[config.mk]
export PLATFORM = asap7
export DESIGN_NAME = mux_sel_arbiter_flat
export DESIGN_NICKNAME = d
export VERILOG_FILES = /design/src/rtl/mux_sel_arbiter_pkg.sv /design/src/rtl/mux_sel_arbiter_if.sv /design/src/rtl/mux_sel_arbiter_timer.sv /design/src/rtl/mux_sel_arbiter.sv /design/src/flat_wrapper.sv
export SDC_FILE = /design/constraint.sdc
export NUM_CORES = 1
export LEC_CHECK = 0
export BUFFER_PORTS_ARGS = -buffer_cell BUFx2_ASAP7_75t_R
export CORE_MARGIN = 1
export CORE_UTILIZATION = 45
export CORNER = TC
export DETAILED_ROUTE_END_ITERATION = 16
export PLACE_DENSITY = 0.74
export REMOVE_ABC_BUFFERS = 1
export SLEW_MARGIN = 20
export SYNTH_ARGS = -nofsm -noshare
export SYNTH_HDL_FRONTEND = slang
export SYNTH_SLANG_ARGS = --single-unit
[constraint.sdc]
# times in ps, capacitances in fF
create_clock -name clk -period 303 [get_ports clk]
set_input_delay 30.3 -clock clk [delete_from_list [all_inputs] [get_ports clk]]
set_output_delay 30.3 -clock clk [all_outputs]
set_load 1 [all_outputs]
[src/rtl/mux_sel_arbiter_pkg.sv]
// Shared types and defaults for the break-before-make mux select arbiter.
// Latency: n/a (types and constants only).
// Backpressure: n/a.
package mux_sel_arbiter_pkg;

    typedef enum logic [1:0] {
        IDLE,
        SETUP,
        GRANT,
        DEAD
    } arb_state_t;

    // Dead-time counter width; 8 bits covers the full 1..255 dead-time range.
    localparam int DEAD_CNT_W      = 8;
    localparam int DEAD_CYCLES_DEF = 2;
    localparam int MAX_HOLD_DEF    = 16;

    // Round-robin pick: a lone requester wins; on a tie the one that did not
    // hold the mux last time wins.
    function automatic logic pick_winner(input logic [1:0] req, input logic last);
        logic win;
        win = 1'b0;
        case (req)
            2'b01:   win = 1'b0;
            2'b10:   win = 1'b1;
            2'b11:   win = ~last;
            default: win = 1'b0;
        endcase
        return win;
    endfunction

endpackage

[src/rtl/mux_sel_arbiter_if.sv]
// Request/grant bundle between the requesting logic and the mux arbiter.
// Latency: n/a (wires only).
// Backpressure: requesters hold req until they are done; gnt is the only flow control.
interface mux_sel_arbiter_if;
    logic [1:0] req;
    logic [1:0] gnt;
    logic       sel;
    logic       out_en;
    logic       busy;

    // Requesting side drives req and observes the arbiter outputs.
    modport master (output req, input gnt, input sel, input out_en, input busy);
    // Arbiter side.
    modport slave  (input req, output gnt, output sel, output out_en, output busy);
endinterface

[src/rtl/mux_sel_arbiter_timer.sv]
// Loadable down-counter with a done flag, used to time the dead gap.
// Latency: done asserts load_val_i cycles after a load (immediately for 0).
// Backpressure: none; load_i always wins over counting.
module mux_sel_arbiter_timer #(
    parameter int W = 8
) (
    input  logic         clk,
    input  logic         rst,
    input  logic         load_i,
    input  logic [W-1:0] load_val_i,
    output logic         done_o
);

    logic [W-1:0] cnt_q;

    // Load on request, otherwise count down and park at zero.
    always_ff @(posedge clk) begin
        if (rst) begin
            cnt_q <= '0;
        end else if (load_i) begin
            cnt_q <= load_val_i;
        end else if (cnt_q != '0) begin
            cnt_q <= cnt_q - 1'b1;
        end
    end

    assign done_o = (cnt_q == '0);

endmodule

[src/rtl/mux_sel_arbiter.sv]
// Round-robin arbiter driving a 2:1 mux sel with break-before-make dead time.
// Latency: req -> sel 1 cycle, req -> gnt/out_en 2 cycles; release -> out_en low 1 cycle.
// Backpressure: a grant holds until its req drops (or MAX_HOLD with MUX_SEL_ARBITER_TIMEOUT_EN).
module mux_sel_arbiter
    import mux_sel_arbiter_pkg::*;
#(
    parameter int DEAD_CYCLES = DEAD_CYCLES_DEF,
    parameter int MAX_HOLD    = MAX_HOLD_DEF
) (
    input  logic               clk,
    input  logic               rst,
    mux_sel_arbiter_if.slave   bus
);

    // Parameter range guards, evaluated at elaboration.
    if (DEAD_CYCLES < 1 || DEAD_CYCLES > 255) begin : g_bad_dead
        $error("mux_sel_arbiter: DEAD_CYCLES out of range 1..255");
    end
    if (MAX_HOLD < 2 || MAX_HOLD > 65535) begin : g_bad_hold
        $error("mux_sel_arbiter: MAX_HOLD out of range 2..65535");
    end

    localparam logic [DEAD_CNT_W-1:0] DEAD_LOAD = DEAD_CNT_W'(DEAD_CYCLES - 1);

    arb_state_t state_q, state_d;
    logic       sel_q, sel_d;
    logic       last_q, last_d;
    logic [1:0] gnt_q, gnt_d;
    logic       out_en_q, out_en_d;
    logic       busy_q, busy_d;
    logic       dead_load;
    logic       dead_done;
    logic       timeout;

    mux_sel_arbiter_timer #(
        .W (DEAD_CNT_W)
    ) u_dead_timer (
        .clk        (clk),
        .rst        (rst),
        .load_i     (dead_load),
        .load_val_i (DEAD_LOAD),
        .done_o     (dead_done)
    );

`ifdef MUX_SEL_ARBITER_TIMEOUT_EN
    localparam int HOLD_W = $clog2(MAX_HOLD);
    localparam logic [HOLD_W-1:0] HOLD_LAST = HOLD_W'(MAX_HOLD - 1);

    logic [HOLD_W-1:0] hold_q;

    // Hold counter: cleared outside GRANT, so it reads 0 on the first grant cycle.
    always_ff @(posedge clk) begin
        if (rst || state_q != GRANT) begin
            hold_q <= '0;
        end else if (hold_q != HOLD_LAST) begin
            hold_q <= hold_q + 1'b1;
        end
    end

    assign timeout = (state_q == GRANT) && (hold_q == HOLD_LAST) && bus.req[~sel_q];
`else
    // Without the timeout a grant ends only when its own request drops.
    assign timeout = 1'b0;
`endif

    // Next-state, winner selection and registered-output precompute.
    always_comb begin
        state_d   = state_q;
        sel_d     = sel_q;
        last_d    = last_q;
        dead_load = 1'b0;

        case (state_q)
            IDLE: begin
                if (bus.req != 2'b00) begin
                    state_d = SETUP;
                    sel_d   = pick_winner(bus.req, last_q);
                end
            end
            SETUP: begin
                // An abandoned request never enabled the output, so skip dead time.
                state_d = bus.req[sel_q] ? GRANT : IDLE;
            end
            GRANT: begin
                if (!bus.req[sel_q] || timeout) begin
                    state_d   = DEAD;
                    last_d    = sel_q;
                    dead_load = 1'b1;
                end
            end
            DEAD: begin
                // Requests are only looked at on the final dead cycle.
                if (dead_done) begin
                    if (bus.req != 2'b00) begin
                        state_d = SETUP;
                        sel_d   = pick_winner(bus.req, last_q);
                    end else begin
                        state_d = IDLE;
                    end
                end
            end
            default: state_d = IDLE;
        endcase

        gnt_d    = (state_d == GRANT) ? {sel_d, ~sel_d} : 2'b00;
        out_en_d = (state_d == GRANT);
        busy_d   = (state_d != IDLE);
    end

    // State and output registers; reset drops the output with no dead time.
    always_ff @(posedge clk) begin
        if (rst) begin
            state_q  <= IDLE;
            sel_q    <= 1'b0;
            last_q   <= 1'b1;
            gnt_q    <= 2'b00;
            out_en_q <= 1'b0;
            busy_q   <= 1'b0;
        end else begin
            state_q  <= state_d;
            sel_q    <= sel_d;
            last_q   <= last_d;
            gnt_q    <= gnt_d;
            out_en_q <= out_en_d;
            busy_q   <= busy_d;
        end
    end

    assign bus.gnt    = gnt_q;
    assign bus.sel    = sel_q;
    assign bus.out_en = out_en_q;
    assign bus.busy   = busy_q;

endmodule
[src/flat_wrapper.sv]
// flat-port wrapper written by rule: the top's interface ports become plain ports
module mux_sel_arbiter_flat import mux_sel_arbiter_pkg::*;
#(
    parameter int DEAD_CYCLES = DEAD_CYCLES_DEF,
    parameter int MAX_HOLD    = MAX_HOLD_DEF
)
  (clk, rst, bus_req, bus_gnt, bus_sel, bus_out_en, bus_busy);
  mux_sel_arbiter_if bus_i ();
  input  logic clk;
  input  logic rst;
  input wire logic [$bits(bus_i.req)-1:0] bus_req;
  output wire logic [$bits(bus_i.gnt)-1:0] bus_gnt;
  output wire logic [$bits(bus_i.sel)-1:0] bus_sel;
  output wire logic [$bits(bus_i.out_en)-1:0] bus_out_en;
  output wire logic [$bits(bus_i.busy)-1:0] bus_busy;
  assign bus_i.req = bus_req;
  assign bus_gnt = bus_i.gnt;
  assign bus_sel = bus_i.sel;
  assign bus_out_en = bus_i.out_en;
  assign bus_busy = bus_i.busy;
  mux_sel_arbiter #(.DEAD_CYCLES(DEAD_CYCLES), .MAX_HOLD(MAX_HOLD)) u_core (.clk(clk), .rst(rst), .bus(bus_i));
endmodule
==> metrics.txt, run 1 <==
Clock Skew=2.87 ps; period utilisation layout=77.6%; CTS tree=built; final WL=182 um; initial core utilization=46.5%; highest signal layer in the routed design=M5; post-detailed-placement half-perimeter wirelength=145 um; number of cells produced by synthesis=103; setup repair after global routing missed its margin=false; number of global-route vias before repair=752; source of the worst register-to-register timing path=u_core.u_dead_timer.cnt_q[0]$_SDFFE_PP0P_; ant diodes=0; die outline height=7.52 um; flip-flop and latch count after synthesis=16; final weighted congestion of routability-driven global placement=0.476; CTS H-tree depth=1; Slowest cell on crit path=DFFHQNx1_ASAP7_75t_R; sequential element share of the synthesized area=34.1%; number of instances in the placed design=145; run status=finished, final reports clean; clock sink count=16; fraction of final layout cells sized beyond drive strength 1=39.4%; post-detailed-route DRC marker count=0; count of placed standard cells in the final layout, fillers left out=149; power density over the cells=16200 nW/um2; reg2reg path depth=4; startpoint-to-endpoint class of the critical path=flip-flop to flip-flop; core area=29.5 um2; combined area of all synthesized cells=13.7 um2; wl on M2=76 um; number of stages on the worst hold path=3; maximum clock frequency=4250 MHz; multi-input combinational cell area=7.68 um2; overall die area=56.5 um2; Critical R2R Capture=u_core.bus.gnt[1]$_SDFF_PP0_; routed wire length per instance=1.22 um; Antenna Nets Post-Route=0; peak supply drop=0.00693 V; transition time at the pin with the least slew margin=89.2 ps; CTS root buffer=BUFx2_ASAP7_75t_R; First DRT Iteration DRCs=12; clock slew at reported path FFs=26 ps; # fillers=156; length of routed M3 wiring=85 um; grt total ovfl=0; Relative slew margins=72.1%; amount of wire on M4 after detailed routing=15 um; aggregate global-route resource usage=4.24%; data arrival time of the critical path=267 ps; Worst Hold Launch=rst; global-route wire length before repair=314 um; pin count of the biggest net entering global routing=11; total clock buffers created by CTS=3; post-synthesis area per instance=0.133 um2; static leakage=0.0117 uW; TNS Setup=0 ps; maximum clock insertion buffer count=2; total of max-cap violations=0; total I/O pin count=9; Period minus WS final=235 ps; nature of the critical path endpoint=flip-flop; worst path required time=335 ps; critical path launch point type=flip-flop; number of I/O port buffers=8; Reg2Reg Setup Slack=68 ps; Cell Rows=20; number of hold-slack violations in the final timing report=0; distinct cell type count after synthesis=30; synth-to-layout area growth=10.3%; number of warnings printed during yosys synthesis=1; number of setup violations in the final report=0; Pins Over Slew Limit=0; iteration count of the initial detailed-routing pass=2; Crit path largest cell delay=70 ps; clock network latency to the later pin of the worst-skew pair=42 ps; Worst Hold Class=input port to flip-flop; CP max FO=10; total area of sequential cells=4.67 um2; DR vias/cell=5.46; overall die width=7.52 um; final-stage net count=115; end point of the most critical hold path=u_core.u_dead_timer.cnt_q[0]$_SDFFE_PP0P_; sequence of cells on the critical path=AND5x2, AND3x1, OA211x2, OA31x2; total via count in the routed design=813
[per-stage QoR]
step | cell area (um2) | hold slack, ps | total power (uW) | utilization [%] | setup slack (ps)
6_report | 15.1 | 16.6 | 244 | 51.3 | 67.9
5_1_grt | 15.1 | 15.4 | 254 | 51.3 | 62.1
4_1_cts | 15.0 | 0.790 | 245 | 51.0 | 67.8
3_5_place_dp | 14.8 | 51.2 | 219 | 50.3 | 66.1
3_3_place_gp | 14.8 | 50.9 | 218 | 50.3 | 71.2
2_1_floorplan | 13.1 | 25.0 | 206 | - | 76.0
[cell usage in the layout (no fill, tap or decap)]
master	n
OR2x2_ASAP7_75t_R	2
AOI21x1_ASAP7_75t_R	4
OA211x2_ASAP7_75t_R	4
OR3x1_ASAP7_75t_R	3
AND4x1_ASAP7_75t_R	1
OA21x2_ASAP7_75t_R	7
AND3x1_ASAP7_75t_R	7
NOR2x1_ASAP7_75t_R	3
NAND2x2_ASAP7_75t_R	1
OAI21x1_ASAP7_75t_R	1
NAND3x1_ASAP7_75t_R	2
OA22x2_ASAP7_75t_R	1
DFFHQNx1_ASAP7_75t_R	16
AND2x2_ASAP7_75t_R	6
OA31x2_ASAP7_75t_R	3
INVx1_ASAP7_75t_R	14
NAND2x1_ASAP7_75t_R	6
AO21x1_ASAP7_75t_R	7
XNOR2x2_ASAP7_75t_R	1
AND5x2_ASAP7_75t_R	1
XOR2x2_ASAP7_75t_R	1
INVx5_ASAP7_75t_R	1
BUFx2_ASAP7_75t_R	12
AO211x2_ASAP7_75t_R	1
AOI221x1_ASAP7_75t_R	1
XNOR2x1_ASAP7_75t_R	1
AND4x2_ASAP7_75t_R	1
AO31x2_ASAP7_75t_R	1
[state kept, by name, indices dropped and copies added, names as in the netlist]
| signal | flops |
|---|---|
| u_core.bus.busy | 1 |
| u_core.state_q | 2 |
| u_core.bus.sel | 1 |
| u_core.bus.out_en | 1 |
| u_core.u_dead_timer.cnt_q | 8 |
| u_core.last_q | 1 |
| u_core.bus.gnt | 2 |
[final cells by class]
class	count	area share, %
Clock buffer	3	1.45
Inverter	15	4.73
Multi-Input combinational cell	66	50.9
Sequential cell	16	30.9
Tap cell	40	7.72
Timing Repair Buffer	9	4.34
[Yosys cell counts]
master,count,area (um2)
BUFx6f_ASAP7_75t_R,2,0.292
AO21x1_ASAP7_75t_R,7,0.612
OA211x2_ASAP7_75t_R,4,0.467
OA22x2_ASAP7_75t_R,1,0.146
XOR2x2_ASAP7_75t_R,1,0.160
OR2x2_ASAP7_75t_R,2,0.175
AND4x1_ASAP7_75t_R,1,0.102
AND5x2_ASAP7_75t_R,1,0.292
AOI221x1_ASAP7_75t_R,1,0.204
NAND2x1_ASAP7_75t_R,6,0.525
INVx1_ASAP7_75t_R,14,0.612
NAND3x1_ASAP7_75t_R,2,0.321
AO31x2_ASAP7_75t_R,1,0.233
BUFx2_ASAP7_75t_R,1,0.0729
OA21x2_ASAP7_75t_R,7,0.714
XNOR2x1_ASAP7_75t_R,1,0.175
DFFHQNx1_ASAP7_75t_R,16,4.67
AND4x2_ASAP7_75t_R,1,0.117
AO211x2_ASAP7_75t_R,1,0.233
XNOR2x2_ASAP7_75t_R,1,0.160
BUFx3_ASAP7_75t_R,3,0.262
AOI21x1_ASAP7_75t_R,4,0.467
AND3x1_ASAP7_75t_R,7,0.612
OAI21x1_ASAP7_75t_R,1,0.117
INVx5_ASAP7_75t_R,1,0.102
NAND2x2_ASAP7_75t_R,1,0.146
OR3x1_ASAP7_75t_R,3,0.262
OA31x2_ASAP7_75t_R,3,0.656
AND2x2_ASAP7_75t_R,6,0.525
NOR2x1_ASAP7_75t_R,3,0.262
[kinds of logic (layout without fill, tap and decap cells)]
kind of cell / Yosys count / after routing / share of synthesized area [%]
AOI/OAI and AO/OA: 30 / 30 / 28.1
xor gates and xnor gates: 3 / 3 / 3.62
buffers and inverters: 21 / 27 / 9.80
DFF: 16 / 16 / 34.1
and+or+nand+nor: 33 / 33 / 24.4
[worst max-delay path: cells and delay by family, from the launching register on]
kind               cells  cell delay [ps]
AOI/OAI and AO/OA      2               61
DFF                    1               70
and+or+nand+nor        2               93
[report_power, final]
group / internal [uW] / total (uW) / switching [uW]
Sequential: 85.5 / 102 / 16.8
Clock: 10.3 / 28.3 / 18.0
Combinational: 59.1 / 114 / 54.5
Total: 155 / 244 / 89.3
[worst max-delay path by stage]
| stage | to | depth (start not counted) | startpoint | slack [ps] |
|---|---|---|---|---|
| final | u_core.bus.gnt[1]$_SDFF_PP0_ | 4 | u_core.u_dead_timer.cnt_q[0]$_SDFFE_PP0P_ | 68 |
| after global placement | u_core.bus.sel$_SDFF_PP0_ | 4 | u_core.u_dead_timer.cnt_q[0]$_SDFFE_PP0P_ | 71 |
| after floorplan | u_core.bus.sel$_SDFF_PP0_ | 4 | u_core.u_dead_timer.cnt_q[0]$_SDFFE_PP0P_ | 76 |
| after detailed placement | u_core.bus.gnt[1]$_SDFF_PP0_ | 4 | u_core.u_dead_timer.cnt_q[0]$_SDFFE_PP0P_ | 66 |
| after global routing | u_core.bus.gnt[1]$_SDFF_PP0_ | 4 | u_core.u_dead_timer.cnt_q[0]$_SDFFE_PP0P_ | 62 |
| after CTS | u_core.bus.gnt[1]$_SDFF_PP0_ | 4 | u_core.u_dead_timer.cnt_q[0]$_SDFFE_PP0P_ | 68 |
[routing by layer]
metal	global-route usage (%)	vias to the layer above
M7	0	-
M5	1.62	0
M3	7.49	27
M6	0	0
M4	2.01	6
M1	-	360
M2	9.82	420
[timing repair]
action	in CTS	in global routing
setup endpoints to repair	0	0
hold buffers	0	1
gates resized for setup	0	0
hold endpoints to repair	0	1
setup buffers	0	0
(Power assumes the default switching activity.)
==> run 2, diff against run 1 <==
Settings changed: ABC_AREA from default to 1, PLACE_DENSITY 0.74 to 0.77.
Clock period 303 ps to 210 ps, I/O delays scaled along.
==> run 2 against run 1 <==
The flow now finishes with violations (setup timing). Hold slack got worse by 6.5 ps. Synthesized cell count down 11%. Global-route usage up 0.58 points. Cell area increased by 6.2%. Cell count up 8.1%. Sequential share of layout area is 1.8 points lower. Critical endpoint is now u_core.bus.sel$_SDFF_PP0_. Non-clock buffer count increased by 19. Total power rose by 91%. Synthesized area shrank 11%. Routed wire length down 7.1%. Register-to-register slack got worse by 74 ps. Highest routed layer unchanged. First-iteration DRC count fell by 75%.
==> metrics.txt, run 2 <==
flip-flop count of the largest register, all copies and words added=8 (unchanged); routed wire length per instance=1.05 um (-14%); Relative slew margins=82.6% (+10 points); critical path launch point type=flip-flop; most common cell after layout, fill and taps aside=BUFx3_ASAP7_75t_R; failing checks=setup timing; library cell with the largest summed area after synthesis=DFFHQNx1_ASAP7_75t_R; count of placed standard cells in the final layout, fillers left out=161 (+8.1%); number of global-route vias before repair=822 (+9.3%); proportion of netlist area held by the largest area contributor=38.2% (+4.1 points); power density over the cells=29100 nW/um2 (+80%); period utilisation layout=103% (+25 points); maximum clock insertion buffer count=2 (unchanged); iteration count of the initial detailed-routing pass=2 (unchanged); distinct cell type count after synthesis=19 (-37%); flip-flop and latch count after synthesis=16 (unchanged); CTS tree=built; ant diodes=0 (unchanged); post-detailed-route DRC marker count=0 (unchanged); number of hold-slack violations in the final timing report=0 (unchanged); maximum clock frequency=4630 MHz (+8.9%); Antenna Nets Post-Route=0 (unchanged); clock slew at reported path FFs=29 ps (+3 ps); total via count in the routed design=760 (-6.5%); number of warnings printed during yosys synthesis=1 (unchanged); CTS root buffer=BUFx2_ASAP7_75t_R; internal power contribution=296 uW (+91%); number of setup violations in the final report=4 (+4); fraction of final layout cells sized beyond drive strength 1=45.5% (+6.1 points); P_sw=171 uW (+91%); sequential element share of the synthesized area=38.2% (+4.1 points); worst path required time=242 ps (-93 ps); post-detailed-placement half-perimeter wirelength=149 um (+2.8%); static leakage=0.0131 uW (+12%); final weighted congestion of routability-driven global placement=0.497 (+4.4%); final total power=467 uW (+91%); overall die width=7.21 um (-4.1%); run status=finished, violations left; Cell Rows=19 (-5.0%); CP max FO=4 (-6); aggregate global-route resource usage=4.82% (+0.58 points); Period minus WS final=216 ps (-19.3 ps); number of instances in the placed design=152 (+4.8%); clock network latency to the later pin of the worst-skew pair=44 ps (+2 ps); grt total ovfl=0 (unchanged); pin count of the biggest net entering global routing=10 (-1); Top FF cell, synth=DFFHQNx1_ASAP7_75t_R; worst hold slack across all endpoints=10.0 ps (-6.52 ps); power share of the sequential group=30.7% (-11 points); First DRT Iteration DRCs=3 (-9); amount of wire on M4 after detailed routing=8 um (-47%); initial core utilization=45.9% (-0.54 points); clock sink count=16 (unchanged); nature of the critical path endpoint=flip-flop; power share of the combinational group=58.2% (+12 points); die outline height=7.21 um (-4.1%); most instantiated library cell after synthesis=DFFHQNx1_ASAP7_75t_R; CTS H-tree depth=1 (unchanged); commonest cells in the netlist=16 x DFFHQNx1_ASAP7_75t_R, 15 x INVx1_ASAP7_75t_R, 11 x NOR2x1_ASAP7_75t_R, 9 x NAND2x1_ASAP7_75t_R, 6 x NOR2x2_ASAP7_75t_R; peak supply drop=0.0163 V (+140%); core area=26.6 um2 (-9.7%); global-route wire length before repair=306 um (-2.5%); total clock buffers created by CTS=3 (unchanged); Worst Hold Class=input port to flip-flop; Pins Over Slew Limit=0 (unchanged); commonest cells after routing, fill and taps aside=18 x BUFx3_ASAP7_75t_R, 16 x DFFHQNx1_ASAP7_75t_R, 14 x INVx1_ASAP7_75t_R; highest signal layer in the routed design=M5; data arrival time of the critical path=247 ps (-19 ps); final WL=169 um (-7.1%); length of routed M3 wiring=91 um (+7.1%); startpoint-to-endpoint class of the critical path=flip-flop to flip-flop; Clock Skew=3.59 ps (+0.726 ps); transition time at the pin with the least slew margin=55.6 ps (-33.5 ps); switching power share of the total=36.6% (+0.044 points); overall die area=52.0 um2 (-8.0%); total of max-cap violations=0 (unchanged); largest register by flop count=u_core.u_dead_timer.cnt_q; total I/O pin count=9 (unchanged); post-synthesis area per instance=0.133 um2 (about the same); wl on M2=60 um (-21%); synth-to-layout area growth=31.3%; number of I/O port buffers=8 (unchanged); minimum setup slack in the final design=-5.82 ps (-73.7 ps); DR vias/cell=4.72 (-13%); Synth async-reset ratio=0% (unchanged); Clk pwr share=11.1% (-0.5 points); most area-consuming cells after synthesis=DFFHQNx1_ASAP7_75t_R 38%, NOR2x1_ASAP7_75t_R 7.9%, NOR2x2_ASAP7_75t_R 7.2%; combined area of all synthesized cells=12.2 um2 (-11%); number of cells produced by synthesis=92 (-11%); final-stage net count=128 (+11%); setup repair after global routing missed its margin=true
## run 2: cell families after synthesis
| family | share of synthesized area [%] |
|---|---|
| and+or+nand+nor | 36.3 |
| DFF | 38.2 |
| AOI/OAI and AO/OA | 13.8 |
| xor gates and xnor gates | 5.25 |
| buffers and inverters | 6.44 |
## run 2: path summary, 6_finish.rpt
path                                                           startpoint  slack [ps]  cells after the start                         end
worst max-delay path            u_core.u_dead_timer.cnt_q[2]$_SDFFE_PP0P_          -6                      7   u_core.bus.sel$_SDFF_PP0_
worst min-delay path                                                  rst          10                      3  u_core.bus.busy$_SDFF_PP0_
worst max register to register  u_core.u_dead_timer.cnt_q[2]$_SDFFE_PP0P_          -6                      7   u_core.bus.sel$_SDFF_PP0_
worst min register to register                 u_core.last_q$_SDFFE_PP1P_          53                      1  u_core.last_q$_SDFFE_PP1P_
## run 2: worst max-delay path, stage by stage (launching register included)
cell and delay [ps]:
DFFHQNx1_ASAP7_75t_R 65, NAND2x2_ASAP7_75t_R 23, NOR2x2_ASAP7_75t_R 20, NAND2x2_ASAP7_75t_R 17, OAI21x1_ASAP7_75t_R 24, NAND2x1_ASAP7_75t_R 20
NAND2x1_ASAP7_75t_R 19, NOR2x1_ASAP7_75t_R 13
## run 2: metrics by stage
stage | setup slack, ps | instance area, um2 | util (%) | TNS, ps
floorplan | -25.7 | 12.1 | - | -97.7
global route | -13.4 | 16.0 | 60.3 | -50.4
detailed placement | -5.27 | 15.1 | 57.0 | -14.8
CTS | -6.64 | 16.0 | 60.0 | -17.9
global placement | -0.642 | 15.1 | 57.0 | -0.642
finish | -5.82 | 16.0 | 60.3 | -15.9
## run 2: power by group through the flow
stage / clock [uW] / combinational [uW] / sequential, uW
after detailed placement: 0 / 250 / 148
after floorplan: 0 / 176 / 152
after global placement: 0 / 246 / 147
after global routing: 55.0 / 284 / 145
after CTS: 52.8 / 275 / 143
final: 51.9 / 271 / 143
## run 2: cell type report
cell class | count | area, um2
Timing Repair Buffer | 28 | 2.38
Tap cell | 38 | 1.11
Clock buffer | 4 | 0.335
Inverter | 16 | 0.729
Sequential cell | 16 | 4.67
Fill cell | 139 | 10.6
Multi-Input combinational cell | 59 | 6.82
## run 2: timing repair
item	in CTS	in global routing
pin swaps	6	7
resized for setup	1	2
setup buffers	4	1
hold buffers	1	0
endpoints found under the hold margin	3	0
endpoints found under the setup margin	4	11
gates cloned	0	0
## run 2: per-layer routing
metal / track usage, % / vias to the layer above
M7: 0 / -
M6: 0 / 0
M5: 1.84 / 0
M4: 2.54 / 10
M3: 10.9 / 18
M2: 8.10 / 390
M1: - / 342
==> run 3, diff against run 2 <==
Settings changed: SETUP_SLACK_MARGIN from default to 2.0.
==> run 3 against run 2 <==
The flow still finishes with violations (setup timing). First-iteration DRC count did not move. Core utilization increased by 0.22 points. Sequential share of layout area down 0.11 points. Maximum frequency about the same. Hold slack worse by 1.1 ps. Cell area rose by 0.36%. Clock skew about the same. Largest power group unchanged.
==> metrics.txt, run 3 (same netlist as run 2, synthesis figures left out) <==
run status=finished, violations left; failing checks=setup timing; synth-to-layout area growth=31.7%; DR vias/cell=4.68 (-0.92%); Pins Over Slew Limit=0 (unchanged); final WL=168 um (-0.59%); Antenna Nets Post-Route=0 (unchanged); crit path to=u_core.bus.sel$_SDFF_PP0_; number of setup violations in the final report=4 (unchanged); power share of the combinational group=58.5% (+0.3 points); total of max-cap violations=0 (unchanged); switching power share of the total=36.8% (+0.18 points); final-stage net count=128 (unchanged); CP max FO=4 (unchanged); sequence of cells on the critical path=NAND2x2, NOR2x2, NAND2x2, OAI21x1, NAND2x1, NAND2x1, NOR2x1; data arrival time of the critical path=247 ps (about the same); TNS Setup=-15.6 ps (+0.239 ps); final weighted congestion of routability-driven global placement=0.497 (unchanged); Reg2Reg Setup Slack=-6 ps (about the same); number of hold-slack violations in the final timing report=0 (unchanged); source of the worst register-to-register timing path=u_core.u_dead_timer.cnt_q[3]$_SDFFE_PP0P_; setup repair after global routing missed its margin=true; Period minus WS final=216 ps (-0.180 ps); critical path launch point type=flip-flop; maximum clock frequency=4640 MHz (about the same); P_sw=173 uW (+1.2%); amount of wire on M4 after detailed routing=10 um (+25%); commonest cells after routing, fill and taps aside=18 x BUFx3_ASAP7_75t_R, 16 x DFFHQNx1_ASAP7_75t_R, 14 x INVx1_ASAP7_75t_R; largest register by flop count=u_core.u_dead_timer.cnt_q; ant diodes=0 (unchanged); clock network latency to the later pin of the worst-skew pair=44 ps (about the same); power density over the cells=29200 nW/um2 (+0.34%); global-route wire length before repair=307 um (+0.33%); CTS H-tree depth=1 (unchanged); Cell Rows=19 (unchanged); transition time at the pin with the least slew margin=55.7 ps (+0.0848 ps); post-detailed-route DRC marker count=0 (unchanged); iteration count of the initial detailed-routing pass=2 (unchanged); CTS tree=built; Worst Hold Launch=rst; most common cell after layout, fill and taps aside=BUFx3_ASAP7_75t_R; First DRT Iteration DRCs=3 (unchanged); Critical R2R Capture=u_core.bus.sel$_SDFF_PP0_; total placed instance area=15.1 um2 (unchanged); cell area after layout=16.1 um2 (+0.36%); Crit path largest cell delay=65 ps (about the same); aggregate global-route resource usage=4.84% (+0.014 points); Clock Skew=3.57 ps (-0.0242 ps); power share of the sequential group=30.5% (-0.2 points); CTS root buffer=BUFx2_ASAP7_75t_R; peak supply drop=0.0164 V (+0.23%); total I/O pin count=9 (unchanged); clock slew at reported path FFs=29 ps (about the same); grt total ovfl=0 (unchanged); wl on M2=58 um (-3.3%); die outline height=7.21 um (unchanged); length of routed M3 wiring=91 um (unchanged); Worst Hold Class=input port to flip-flop; overall die area=52.0 um2 (unchanged); static leakage=0.0132 uW (+0.41%); nature of the critical path endpoint=flip-flop; minimum setup slack in the final design=-5.64 ps (+0.180 ps); flip-flop count of the largest register, all copies and words added=8 (unchanged); Clk pwr share=11.1% (about the same); launching instance or port of the critical path=u_core.u_dead_timer.cnt_q[3]$_SDFFE_PP0P_; worst path required time=242 ps (about the same); clock sink count=16 (unchanged); initial core utilization=45.9% (unchanged); total clock buffers created by CTS=3 (unchanged); maximum clock insertion buffer count=2 (unchanged); routed wire length per instance=1.04 um (-0.59%); pin count of the biggest net entering global routing=10 (unchanged); Slowest cell on crit path=DFFHQNx1_ASAP7_75t_R; period utilisation layout=103% (about the same); startpoint-to-endpoint class of the critical path=flip-flop to flip-flop; post-detailed-placement half-perimeter wirelength=149 um (unchanged); reg2reg path depth=7 (unchanged); total via count in the routed design=753 (-0.92%); number of global-route vias before repair=824 (+0.24%); core area=26.6 um2 (unchanged); overall die width=7.21 um (unchanged); # fillers=138 (-0.72%); internal power contribution=297 uW (+0.41%); Relative slew margins=82.6% (about the same); fraction of final layout cells sized beyond drive strength 1=46.3% (+0.81 points); number of I/O port buffers=8 (unchanged)
## run 3: area by class of cell
cell class,instances,area (um2),area share [%]
sequential,16,4.67,29.0
multi-input combinational,59,6.88,42.8
clock buffer,4,0.335,2.08
tap,38,1.11,6.88
inverter,16,0.729,4.53
timing repair buffer,28,2.38,14.8
## run 3: power by group through the flow
| stage | clock (uW) | sequential [uW] | combinational [uW] |
|---|---|---|---|
| final | 52.0 | 143 | 275 |
| after global routing | 55.0 | 145 | 287 |
| after CTS | 52.8 | 143 | 275 |
| after detailed placement | 0 | 148 | 250 |
| after global placement | 0 | 147 | 246 |
| after floorplan | 0 | 152 | 176 |
## run 3: worst min-delay path by stage
| stage | endpoint | cells after the start |
|---|---|---|
| after floorplan | u_core.bus.busy$_SDFF_PP0_ | 1 |
| after global placement | u_core.bus.busy$_SDFF_PP0_ | 2 |
| after detailed placement | u_core.bus.busy$_SDFF_PP0_ | 2 |
| after CTS | u_core.bus.busy$_SDFF_PP0_ | 3 |
| after global routing | u_core.bus.busy$_SDFF_PP0_ | 3 |
| final | u_core.bus.busy$_SDFF_PP0_ | 3 |
## run 3: repair_timing
item | 4_1_cts | 5_1_grt
gates resized for setup | 2 | 2
endpoints found under the hold margin | 3 | 0
pin swaps | 6 | 10
gates cloned | 0 | 0
setup buffers | 4 | 1
setup endpoints to repair | 5 | 9
hold buffers | 1 | 0
## run 3: critical path, delay by kind of cell (launching register included)
family | cells | cell delay (ps)
simple gates | 6 | 112
flops | 1 | 65
compound gates | 1 | 24
## run 3: layer usage
| metal | vias to the layer above | part of all wire (%) | global-route usage (%) |
|---|---|---|---|
| M4 | 10 | 6.0 | 2.54 |
| M7 | - | 0 | 0 |
| M2 | 381 | 35 | 8.17 |
| M5 | 0 | 4.8 | 1.84 |
| M3 | 20 | 54 | 10.9 |
| M1 | 342 | - | - |
| M6 | 0 | 0 | 0 |
## run 3: through the flow
stage	utilization [%]	power, uW	worst slack [ps]	hold WS [ps]	std cells
2_1_floorplan	-	328	-25.7	15.9	91
3_3_place_gp	57.0	394	-0.642	44.2	152
3_5_place_dp	57.0	398	-5.27	44.0	152
4_1_cts	60.3	471	-6.64	8.66	161
5_1_grt	60.5	486	-13.3	5.99	161
6_report	60.5	470	-5.64	8.95	161
